--- config.mk ---
export PLATFORM = ihp-sg13g2
export DESIGN_NAME = bridge_initiator
export DESIGN_NICKNAME = d
export VERILOG_FILES = /design/src/rtl/bridge_pkg.sv /design/src/rtl/bridge_delay_counter.sv /design/src/rtl/bridge_initiator.sv
export SDC_FILE = /design/constraint.sdc
export NUM_CORES = 1
export LEC_CHECK = 0
export BUFFER_PORTS_ARGS = -buffer_cell sg13g2_buf_2
export CORE_AREA = 20 20 199 202
export DETAILED_ROUTE_END_ITERATION = 8
export DIE_AREA = 0 0 219 222
export SYNTH_ARGS = -nofsm -noshare
export SYNTH_HDL_FRONTEND = slang
export SYNTH_SLANG_ARGS = --single-unit
export TNS_END_PERCENT = 1
--- constraint.sdc ---
create_clock -name clk -period 3.9 [get_ports clk]
set_input_delay 0.195 -clock clk [delete_from_list [all_inputs] [get_ports clk]]
set_output_delay 0.195 -clock clk [all_outputs]
set_load 0.005 [all_outputs]
--- src/rtl/bridge_pkg.sv ---
// Shared types and constants for the bridge initiator and its delay counter.
// The struct widths are those of the full 32-bit bridge bus.
package bridge_pkg;

  localparam int CNT_W      = 4;
  localparam int BUS_ADDR_W = 32;
  localparam int BUS_DATA_W = 32;

  typedef enum logic [2:0] {
    IDLE,
    STROBE,
    WAIT,
    RESP,
    GAP
  } bridge_state_t;

  typedef struct packed {
    logic                  write;
    logic [BUS_ADDR_W-1:0] addr;
    logic [BUS_DATA_W-1:0] wdata;
  } bridge_cmd_t;

  typedef struct packed {
    logic                  write;
    logic [BUS_DATA_W-1:0] rdata;
  } bridge_rsp_t;

  // A wait of N cycles loads N-1, because the zero cycle itself is the last one.
  function automatic logic [CNT_W-1:0] load_count(input int cycles);
    if (cycles > 0) begin
      return CNT_W'(cycles - 1);
    end
    return '0;
  endfunction

endpackage

--- src/rtl/bridge_delay_counter.sv ---
// Loadable down-counter with a zero flag.
// Shared by the read-latency wait and the post-transaction gap.
module bridge_delay_counter
  import bridge_pkg::*;
(
  input  logic             clk,
  input  logic             reset,
  input  logic             load,
  input  logic             en,
  input  logic [CNT_W-1:0] load_value,
  output logic             zero
);

  logic [CNT_W-1:0] count;

  // The count holds at zero so the flag stays stable until the next load.
  always_ff @(posedge clk or posedge reset) begin
    if (reset) begin
      count <= '0;
    end else if (load) begin
      count <= load_value;
    end else if (en && (count != '0)) begin
      count <= count - 1'b1;
    end
  end

  assign zero = (count == '0);

endmodule

--- src/rtl/bridge_initiator.sv ---
// Bridge bus initiator: turns single-word valid/ready commands into one-cycle
// bridge strobes and returns one response per command.
module bridge_initiator
  import bridge_pkg::*;
#(
  parameter int ADDR_WIDTH = 32,
  parameter int DATA_WIDTH = 32,
  parameter int RD_LATENCY = 2,
  parameter int GAP_CYCLES = 1
) (
  input  logic                  clk,
  input  logic                  reset,
  input  logic                  cmd_valid,
  output logic                  cmd_ready,
  input  logic                  cmd_write,
  input  logic [ADDR_WIDTH-1:0] cmd_addr,
  input  logic [DATA_WIDTH-1:0] cmd_wdata,
  output logic                  rsp_valid,
  input  logic                  rsp_ready,
  output logic                  rsp_write,
  output logic [DATA_WIDTH-1:0] rsp_rdata,
  output logic [ADDR_WIDTH-1:0] bridge_addr,
  output logic                  bridge_wr,
  output logic [DATA_WIDTH-1:0] bridge_wr_data,
  output logic                  bridge_rd,
  input  logic [DATA_WIDTH-1:0] bridge_rd_data
);

  localparam logic [CNT_W-1:0] RD_LOAD  = load_count(RD_LATENCY);
  localparam logic [CNT_W-1:0] GAP_LOAD = load_count(GAP_CYCLES);
  localparam bit               HAS_GAP  = (GAP_CYCLES > 0);

  bridge_state_t    state;
  bridge_state_t    state_next;
  logic             write_q;
  logic             accept;
  logic             cnt_load;
  logic             cnt_en;
  logic [CNT_W-1:0] cnt_load_value;
  logic             cnt_zero;

  bridge_delay_counter u_delay (
    .clk        (clk),
    .reset      (reset),
    .load       (cnt_load),
    .en         (cnt_en),
    .load_value (cnt_load_value),
    .zero       (cnt_zero)
  );

  always_ff @(posedge clk or posedge reset) begin
    if (reset) begin
      state <= IDLE;
    end else begin
      state <= state_next;
    end
  end

  always_comb begin
    state_next = state;
    case (state)
      IDLE: begin
        if (cmd_valid) begin
          state_next = STROBE;
        end
      end
      STROBE: begin
        state_next = write_q ? RESP : WAIT;
      end
      WAIT: begin
        if (cnt_zero) begin
          state_next = RESP;
        end
      end
      RESP: begin
        if (rsp_ready) begin
          state_next = HAS_GAP ? GAP : IDLE;
        end
      end
      GAP: begin
        if (cnt_zero) begin
          state_next = IDLE;
        end
      end
      default: begin
        state_next = IDLE;
      end
    endcase
  end

  // Ready is gated by reset so a command is never taken while reset is held.
  always_comb begin
    cmd_ready      = (state == IDLE) && !reset;
    rsp_valid      = (state == RESP);
    bridge_wr      = (state == STROBE) && write_q;
    bridge_rd      = (state == STROBE) && !write_q;
    cnt_load       = (state == STROBE) || ((state == RESP) && rsp_ready);
    cnt_load_value = (state == STROBE) ? RD_LOAD : GAP_LOAD;
    cnt_en         = (state == WAIT) || (state == GAP);
  end

  assign accept = (state == IDLE) && cmd_valid;

  // Address and write data hold their last values between transactions.
  always_ff @(posedge clk or posedge reset) begin
    if (reset) begin
      bridge_addr    <= '0;
      bridge_wr_data <= '0;
      write_q        <= 1'b0;
      rsp_write      <= 1'b0;
      rsp_rdata      <= '0;
    end else begin
      if (accept) begin
        bridge_addr    <= cmd_addr;
        bridge_wr_data <= cmd_wdata;
        write_q        <= cmd_write;
      end
      if (state == STROBE) begin
        rsp_write <= write_q;
        rsp_rdata <= '0;
      end
      if ((state == WAIT) && cnt_zero) begin
        rsp_rdata <= bridge_rd_data;
      end
    end
  end

endmodule

Word level (Yosys, flattened, before mapping)

Cells that the tools add are included.

Output and inout bits: 101
Register bits after elaboration: 105

Eq/ne operators: 8
Reduce and logical (&&, ||, !) cells: 17
$add $sub $neg: 1
Mux-type cells: 11

Operators with widths:

| operator                                              | count |
|---|---|
| 2-to-1 mux 32 bit                                     | 2 |
| case mux 3 bit (5 select lines)                       | 1 |
| 2-to-1 mux 3 bit                                      | 4 |
| 2-to-1 mux 4 bit                                      | 2 |
| logical AND 1 bit                                     | 7 |
| == test 3 x 2 -> 1 bit, second input constant         | 2 |
| inequality test 2 bit, second input constant          | 3 |
| logical NOT 4 bit                                     | 1 |
| AND reduction 4 bit                                   | 1 |
| nonzero test 2 bit                                    | 2 |
| nonzero test 4 bit                                    | 1 |
| subtractor 4 x 1 -> 4 bit, second input constant      | 1 |
| == test 3 x 1 -> 1 bit, second input constant         | 1 |
| == test 3 bit, second input constant                  | 1 |
| logical NOT 3 bit                                     | 1 |
| logical NOT 1 bit                                     | 2 |
| logical OR 1 bit                                      | 2 |
| 2-to-1 mux 1 bit                                      | 2 |
| inequality test 2 x 1 -> 1 bit, second input constant | 1 |

Depth between registers and ports, before layout

Gate-level depths: netlist of the first run.

Depth after elaboration: 5
Gate-level depth with buffers: 7
Mapped depth without buffers: 4

Modules after synthesis

Synthesis of the first run repeated with hierarchy kept, for this count alone.

Cell total of the unflattened synthesis: 305
Area, all modules: 7979.7 µm²

By module, submodules not included:

| module               | times used | area an instance (µm²) | cells each |
|---|---|---|---|
| bridge_initiator     | 1          | 7564.2                 | 278 |
| bridge_delay_counter | 1          | 415.5                  | 27 |

Least setup slack after synthesis of the first run

OpenSTA, ideal clock, no wires.

Path type: input to output
Start: input port reset
End: output port cmd_ready
Data required time: 3.705 ns
Buffers on the path: 0
Stages: 2
Data arrival time: 2.005 ns
Setup slack: 1.700 ns
Cells stage by stage: inv_1 -> and2_1

Word-level cells in the longest chain between the ends: 2

Ends and longest elaborated chain:

| what                        | RTL line               | RTL |
|---|---|---|
| start: declaration          | bridge_initiator.sv:12 | `input logic reset,` |
| logical NOT 1 bit (no line) | --                     |  |
| logical AND 1 bit           | bridge_initiator.sv:93 | `cmd_ready = (state == IDLE) && !reset;` |
| end: declaration            | bridge_initiator.sv:14 | `output logic cmd_ready,` |

No other way between the ends.

Worst setup path in the final report of the first run

Start: register state[1]
End: register bridge_addr[14]

Word-level cells in the longest chain between the ends: 2

Ends and longest elaborated chain:

| what                     | RTL line                | RTL |
|---|---|---|
| start: declaration       | bridge_initiator.sv:33  | `bridge_state_t state;` |
| start signal: assignment | bridge_initiator.sv:55  | `state <= state_next;` |
| logical NOT 3 bit        | bridge_initiator.sv:102 | `assign accept = (state == IDLE) && cmd_valid;` |
| logical AND 1 bit        | bridge_initiator.sv:102 |  |
| end signal: assignment   | bridge_initiator.sv:114 | `bridge_addr <= cmd_addr;` |
| end: declaration         | bridge_initiator.sv:22  | `output logic [ADDR_WIDTH-1:0] bridge_addr,` |

No other way between the ends.
A chain may end at the register's enable or synchronous reset.

==> results of run 1 <==
[cell families after synthesis]
logic type,synth area share
flops,0.6502
mux,0.1539
xor+xnor,0.001835
buf+inv,0.07064
simple gates,0.07592
compound gates,0.04747
[stage by stage]
| stage | instance area [um^2] | hold slack [ns] |
|---|---|---|
| after floorplan | 7911 | 0.2742 |
| after global placement | 9683 | 0.2769 |
| after detailed placement | 9683 | 0.2819 |
| after CTS | 10470 | 0.05080 |
| after global routing | 10470 | 0.03014 |
| final | 10470 | 0.06810 |
[how the worst max path moves through the flow]
stage                        start            endpoint  cells after the start
final                     state[1]     bridge_addr[14]                      7
after global routing      state[1]     bridge_addr[16]                      7
after CTS                 state[1]     bridge_addr[14]                      7
after detailed placement  state[1]     bridge_addr[14]                      7
after global placement    state[1]  bridge_wr_data[16]                      7
after floorplan              reset      bridge_addr[0]                      1
[layer usage]
| layer | vias up | part of all wire |
|---|---|---|
| Metal1 | 1707 | - |
| Metal2 | 1460 | 0.47 |
| Metal3 | 11 | 0.52 |
| Metal4 | 0 | 0.0022 |
| Metal5 | - | 0 |
[critical path: cells and delay by family (launching register included)]
family | cells | cell delay (ns)
buf+inv | 4 | 0.91
flops | 1 | 0.27
mux | 1 | 0.21
simple gates | 2 | 0.19
[area by class of cell]
class	count	area [um^2]
inverters	36	196.0
clock buffers	17	749.3
repair buffers	244	2136
flip-flops and latches	105	5144
clock inverters	7	38.10
fillers	2032	21250
multi-input cells	171	2208
[sequential cells by signal, indices dropped and copies added, names as in the netlist]
| register | count |
|---|---|
| write_q | 1 |
| bridge_wr_data | 32 |
| state | 3 |
| rsp_write | 1 |
| rsp_rdata | 32 |
| bridge_addr | 32 |
| u_delay.count | 4 |
[cell usage in the layout (no fill, tap or decap), types with 3 or more instances in the layout]
cell	n
buf_2	201
dfrbpq_1	105
mux2_1	65
inv_1	43
buf_1	43
o21ai_1	35
nand3_1	33
buf_16	16
nand2_1	6
nor2_1	5
a21o_1	3
nor4_1	3
nor3_1	3
[power by group through the flow]
| stage | Combinational (mW) | Clock, mW | Sequential (mW) |
|---|---|---|---|
| final | 1.09 | 0.930 | 2.30 |
| after global routing | 1.20 | 0.997 | 2.35 |
| after global placement | 1.10 | 0 | 2.32 |
| after CTS | 1.11 | 0.954 | 2.31 |
| after detailed placement | 1.10 | 0 | 2.32 |
| after floorplan | 0.651 | 0 | 2.30 |
==> flow_summary.yaml, run 1 <==
cells_and_area:
  final_cells: 580
  drive_above_1_share: 0.3845
  areaGrowthSynthToFinish_pct: 32.36
  diodes: 0
  nNetsFinal: 676
  fin_util: 0.3301
route:
  dr_wl_metal4_um: 38
  drt-initial-drc-count: 99
  drt_pre_antenna_iters: 4
  drc: 0
  num_vias: 3178
  postRouteAntennaNets: 0
  routedWlPerCell_um: 30.45
  viasPerCell: 5.479
  wl_metal2_mm: 8.388
  wirelength_mm: 17.66
  wl_metal3_mm: 9.236
die:
  die_w_um: 219
  taps: 0
  die_h_um: 222
  rows: 47
  initial_core_util: 0.2494
  die_area_mm2: 0.04862
  num_io_pins: 202
  fp.coreArea_mm2: 0.03172
flow_run:
  cap_violations: 0
timing:
  slew_violations: 0
  max_slew_margin: 0.8841
  drv_fanout: 1
  skew_ns: 0.009349
  layout_setup_ws_ns: 2.198
  fmax_ghz: 0.5876
  timing.setup.tns_ns: 0
  hold_violations: 0
  finalSetupViolations: 0
  period_needed_ns: 1.702
  finalCritPeriodShare: 0.4363
  rsz0062_at_grt: "no"
  tightest_slew_ns: 0.2905
global_routing:
  grt_pass1_vias: 3577
  grt.metal2_usage: 0.1021
  grt_pass1_wl_mm: 25.78
  busiest_layer: "Metal2"
  antenna_found_initial: 0
  grt_usage: 0.04821
  grt_max_degree: 17
  grt_use_metal3: 0.09145
  grt_overflow: 0
  grt_use_metal4: 0
setup_path:
  cpMostUsedCell: "buf_1"
  crit_path_cell_trace: "nor3_2 -> nand2_2 -> buf_1 -> buf_1 -> buf_1 -> buf_1 -> mux2_1"
  reg2reg_from: "state[1]"
  crit_path_end_kind: "register"
  r2r-end: "bridge_addr[14]"
  ff2ff_setup_slack_ns: 2.20
  crit_required_ns: 4.08
  path_max_fanout: 8
  start_kind: "register"
  reg2reg_depth: 7
  critPathKind: "register to register"
  max_stage_delay_ns: 0.27
  arrival_ns: 1.89
  critPathSlowestCell: "dfrbpq_1"
yosys:
  synth_seq_cells: 105
  syn_nets: 432
  syn_area_mm2: 0.007911
  yosys_warnings: 1
  synth.area.top_cells: "dfrbpq_1 (65%), mux2_1 (15%), o21ai_1 (4.0%)"
  yosys-top-cells-count: "dfrbpq_1 (105), mux2_1 (65), inv_1 (36)"
  synth_top_flop_cell: "dfrbpq_1"
  syn_avg_cell_area_um2: 23.90
  seq_area_frac_synth: 0.6502
  yosysTopAreaCellShare: 0.6502
  synthCells: 331
  synth_cell_types: 27
  post-synth-top-area-cell: "dfrbpq_1"
  synth.most_common_cell: "dfrbpq_1"
placed_design:
  gp_congestion: 0.5770
  dpl_worst_slack_ns: 2.146
  dp.cells: 556
  io_buffers: 201
  dpl.hpwl_mm: 14.67
clock_network:
  clock_latency_ns: 0.30
  clkTransAtPathRegs_ns: 0.03
  cts.sinks: 105
  htreeDepth: 4
  cts_max_path_buffers: 2
  cts_setup_buffers: 0
  cts_made_buffers: 17
  cts_resized: 0
  cts_root_buffer: "buf_8"
  cts_tree: "built"
  holdBufCountCts: 0
status:
  violations: "max-fanout violations"
  status: "finished, violations left"
power_and_ir_drop:
  power.switching_mw: 0.9489
  p_seq_frac: 0.533
  peakVddDrop_v: 0.003477
  leakage_nw: 1403
  p_per_area_mw_per_mm2: 412.5
  finalPower_mw: 4.320
  netSwitchingFraction: 0.2197
  clock_power_share: 0.215
  power.internal_mw: 3.369
  p_comb_frac: 0.252
worst_hold_path:
  hold_end: "rsp_rdata[15]"
  hold_path_class: "primary input to register"
  min-delay-start: "bridge_rd_data[15]"
  min_path_cells: 3
No activity file was read; power rests on OpenSTA's default activity.
==> run 2, diff against run 1 <==
clock period = 1.4 ns   (was 3.9 ns; I/O delays follow)
==> run 2 against run 1 <==
The run still ends with max-fanout violations unresolved. Utilization up 5.4 points. Critical path depth decreased by 1. Global-route usage is 0.87 points higher. Register-to-register slack worse by 2.1 ns. Worst setup slack worse by 2.1 ns. Power rose to 2.9 times the previous value. Clock skew is 0.011 ns higher. Sequential cell count unchanged. Count of clock-buffer cells in the layout stayed put. Critical endpoint is now bridge_rd. Highest routed layer unchanged.
==> flow_summary.yaml, run 2 (synthesis results as in run 1) <==
global_routing:
  grt_overflow: 0
  antenna_found_initial: 0
  grt_max_degree: 17
  grt_pass1_vias: 4027
  grt_pass1_wl_mm: 30.44
  grt_usage: 0.05692
placed_design:
  io_buffers: 201
  dpl.hpwl_mm: 14.98
  gp_congestion: 0.5893
  place_area_mm2: 0.009809
  dpl_worst_slack_ns: 0.1268
cells_and_area:
  nNetsFinal: 781
  diodes: 0
  fin_area_mm2: 0.01220
  drive_above_1_share: 0.3445
  final_cell_mix: "buf_2 (207), dfrbpq_1 (105), dlygate4sd3_1 (98)"
  areaGrowthSynthToFinish_pct: 54.17
  top_regs: "bridge_addr x32, bridge_wr_data x32, rsp_rdata x32"
  fin_util: 0.3845
  final_common_cell: "buf_2"
setup_path:
  crit_path_cell_trace: "buf_1 -> nor2b_2 -> nand2_2 -> buf_1 -> nor2_1 -> buf_2"
  ff2ff_setup_slack_ns: 0.13
  start_kind: "register"
  critPathKind: "register to primary output"
  max_stage_delay_ns: 0.22
  crit_path_end_kind: "primary output"
  cpMostUsedCell: "buf_1"
  critPathSlowestCell: "dfrbpq_1"
  reg2reg_depth: 6
  r2r-end: "bridge_addr[2]"
  arrival_ns: 1.22
  reg2reg_from: "state[1]"
  path_max_fanout: 8
  crit_required_ns: 1.33
timing:
  fmax_ghz: 0.7756
  timing.setup.tns_ns: 0
  max_slew_margin: 0.9052
  finalSetupViolations: 0
  layout_setup_ws_ns: 0.1107
  finalCritPeriodShare: 0.9209
  skew_ns: 0.02021
  period_needed_ns: 1.289
  rsz0062_at_grt: "no"
  hold_violations: 0
  slew_violations: 0
  drv_fanout: 1
  tightest_slew_ns: 0.2377
status:
  violations: "max-fanout violations"
  status: "finished, violations left"
die:
  num_io_pins: 202
  die_w_um: 219
  fp.coreArea_mm2: 0.03172
  taps: 0
  initial_core_util: 0.2494
  die_h_um: 222
  die_area_mm2: 0.04862
  rows: 47
power_and_ir_drop:
  power.internal_mw: 9.595
  netSwitchingFraction: 0.2240
  peakVddDrop_v: 0.006336
  p_comb_frac: 0.270
  p_seq_frac: 0.520
  p_per_area_mw_per_mm2: 1014
  clock_power_share: 0.210
  leakage_nw: 1341
  finalPower_mw: 12.37
  power.switching_mw: 2.769
route:
  wl_metal3_mm: 9.697
  postRouteAntennaNets: 0
  dr_wl_metal4_um: 124
  wl_metal2_mm: 11.21
  wirelength_mm: 21.03
  viasPerCell: 5.366
  drt_pre_antenna_iters: 4
  num_vias: 3676
  drt-initial-drc-count: 97
  routedWlPerCell_um: 30.70
  drc: 0
clock_network:
  clkTransAtPathRegs_ns: 0.03
  htreeDepth: 4
  cts_made_buffers: 17
  cts_tree: "built"
  cts_root_buffer: "buf_8"
  cts_resized: 0
  clock_latency_ns: 0.31
  cts.sinks: 105
  cts_max_path_buffers: 2
worst_hold_path:
  hold_path_class: "primary input to asynchronous set/reset pin"
flow_run:
  cap_violations: 0
-- run 2: cell type report --
type / count / area (um^2)
Timing Repair Buffer: 349 / 3859
Inverter: 36 / 197.8
Clock buffer: 17 / 749.3
Clock inverter: 7 / 38.10
Sequential cell: 105 / 5144
Fill cell: 1883 / 19530
Multi-Input combinational cell: 171 / 2208
-- run 2: worst max path at each step --
| stage | startpoint | to | slack (ns) | cells after the start |
|---|---|---|---|---|
| 6_report | state[2] | bridge_rd | 0.11 | 6 |
| 5_1_grt | state[2] | bridge_rd | 0.01 | 6 |
| 2_1_floorplan | reset | bridge_addr[0] | 0.20 | 1 |
| 3_5_place_dp | state[1] | bridge_addr[8] | 0.13 | 6 |
| 3_3_place_gp | state[1] | bridge_addr[3] | 0.26 | 5 |
| 4_1_cts | state[2] | bridge_rd | 0.07 | 6 |
-- run 2: power groups by stage --
stage	clock, mW	combinational (mW)	sequential [mW]
finish	2.60	3.33	6.43
global route	2.78	3.66	6.53
CTS	2.67	3.36	6.42
detailed placement	0	3.19	6.44
global placement	0	3.14	6.43
floorplan	0	1.81	6.40
-- run 2: repair_timing --
| action | CTS | global route |
|---|---|---|
| hold endpoints to repair | 98 | 0 |
| hold buffers | 98 | 0 |
| setup buffers | 0 | 0 |
-- run 2: per-layer routing --
layer,vias up,GRT usage,share of wire
Metal1,1921,-,-
Metal2,1719,0.1402,0.53
Metal3,36,0.09292,0.46
Metal4,0,0,0.0059
Metal5,-,0,0
-- run 2: metrics by stage --
stage / std cells / hold slack [ns]
final: 685 / 0.1157
after global routing: 685 / 0.1270
after CTS: 685 / 0.08725
after detailed placement: 563 / 0.2514
after global placement: 562 / 0.2479
after floorplan: 331 / 0.1656
-- run 2: critical path, delay by kind of cell, from the launching register on --
family	cells	cell delay [ns]
flops	1	0.22
buf+inv	3	0.35
simple gates	3	0.35
==> run 3, diff against run 2 <==
HOLD_SLACK_MARGIN = 0.15   (was not set)
clock period = 1.5 ns   (was 1.4 ns; I/O delays follow)
==> run 3 against run 2 <==
The flow still finishes with violations (max-fanout violations). Power shrank 6.8%. Worst hold slack better by 0.17 ns. Global-route usage barely moved. Sequential share of layout area barely moved. Register-to-register slack better by 0.16 ns. Cell area barely moved. Critical path depth unchanged. Die area is the same. Critical path type unchanged. Critical endpoint unchanged. Largest cell class unchanged.
==> flow_summary.yaml, run 3 (synthesis results as in run 1) <==
status:
  status: "finished, violations left"
  violations: "max-fanout violations"
route:
  wirelength_mm: 20.91
  num_vias: 3664
  postRouteAntennaNets: 0
  drt-initial-drc-count: 99
  drc: 0
  viasPerCell: 5.310
  routedWlPerCell_um: 30.31
  drt_pre_antenna_iters: 4
global_routing:
  grt_pass1_vias: 3959
  antenna_found_initial: 0
  grt_max_degree: 17
  grt_usage: 0.05700
  grt_overflow: 0
  grt_pass1_wl_mm: 30.28
die:
  die_area_mm2: 0.04862
  fp.coreArea_mm2: 0.03172
  taps: 0
  die_w_um: 219
  num_io_pins: 202
  initial_core_util: 0.2494
  die_h_um: 222
  rows: 47
clock_network:
  cts_resized: 0
  htreeDepth: 4
  cts_root_buffer: "buf_8"
  cts_made_buffers: 17
  cts.sinks: 105
  cts_tree: "built"
  clock_latency_ns: 0.31
  cts_max_path_buffers: 2
  clkTransAtPathRegs_ns: 0.03
timing:
  finalSetupViolations: 0
  timing.setup.tns_ns: 0
  hold_violations: 0
  finalCritPeriodShare: 0.9014
  skew_ns: 0.02088
  period_needed_ns: 1.352
  max_slew_margin: 0.9025
  rsz0062_at_grt: "no"
  worst_hold_slack_ns: 0.2859
  layout_setup_ws_ns: 0.1479
  fmax_ghz: 0.7396
  tightest_slew_ns: 0.2444
  drv_fanout: 1
  slew_violations: 0
setup_path:
  crit_path_end_kind: "primary output"
  start_kind: "register"
  critPathKind: "register to primary output"
  arrival_ns: 1.28
  path_max_fanout: 8
  crit_required_ns: 1.42
placed_design:
  io_buffers: 201
  dpl.hpwl_mm: 15.02
  gp_congestion: 0.5788
  dpl_worst_slack_ns: 0.2501
worst_hold_path:
  hold_path_class: "register to register"
power_and_ir_drop:
  peakVddDrop_v: 0.007674
  finalPower_mw: 11.52
  leakage_nw: 1337
  p_per_area_mw_per_mm2: 944.5
flow_run:
  cap_violations: 0
cells_and_area:
  areaGrowthSynthToFinish_pct: 54.22
  drive_above_1_share: 0.3333
  fin_util: 0.3846
  top_regs: "bridge_addr x32, bridge_wr_data x32, rsp_rdata x32"
  final_common_cell: "buf_2"
  fillers: 1901
  final_cell_mix: "buf_2 (205), dfrbpq_1 (105), dlygate4sd3_1 (100)"
  diodes: 0
  nNetsFinal: 786
[run 3: final timing paths]
kind                                  startpoint                end  cells past startpoint  slack [ns]
worst max-delay path                    state[0]          bridge_rd                      6        0.15
worst min-delay path               rsp_rdata[19]      rsp_rdata[19]                      2        0.29
worst max register to register  u_delay.count[2]      rsp_rdata[17]                      5        0.29
worst min register to register     rsp_rdata[19]      rsp_rdata[19]                      2        0.29
max in group asynchronous                  reset    bridge_addr[30]                      5        0.54
min in group asynchronous                  reset  bridge_wr_data[8]                      3        0.45
[run 3: through the flow]
stage                     area, um^2  std cells
after detailed placement        9780        566
final                          12200        690
after CTS                      12200        690
after global routing           12200        690
after global placement          9780        566
after floorplan                 7913        331
[run 3: per-layer routing]
layer,wire [um],vias up,part of all wire,GRT usage
Metal5,0,-,0,0
Metal4,118,0,0.0056,0
Metal3,9851,40,0.47,0.09510
Metal2,10940,1691,0.52,0.1377
Metal1,-,1933,-,-
[run 3: cell type report]
| type | instances | area [um^2] | share of cell area |
|---|---|---|---|
| clock inverter | 7 | 38.10 | 0.003123 |
| clock buffer | 17 | 749.3 | 0.06142 |
| multi-input combinational | 171 | 2208 | 0.1810 |
| sequential | 105 | 5144 | 0.4216 |
| timing repair buffer | 354 | 3863 | 0.3166 |
| inverter | 36 | 197.8 | 0.01621 |
[run 3: worst max-delay path, cell delays in order, from the launching register on]
cell      delay (ns)
dfrbpq_1        0.21
buf_1           0.16
nor2b_2         0.18
nand2_2         0.14
buf_1           0.13
nor2_1          0.07
buf_2           0.10
[run 3: timing repair]
item | 4_1_cts | 5_1_grt
hold buffers | 100 | 0
setup buffers | 0 | 0
hold endpoints to repair | 105 | 0
[run 3: power breakdown]
| part | switching, mW | internal, mW | total, mW |
|---|---|---|---|
| combinational | 1.33 | 1.76 | 3.09 |
| clock | 0.818 | 1.61 | 2.43 |
| sequential | 0.434 | 5.56 | 6.00 |
| total | 2.58 | 8.94 | 11.5 |
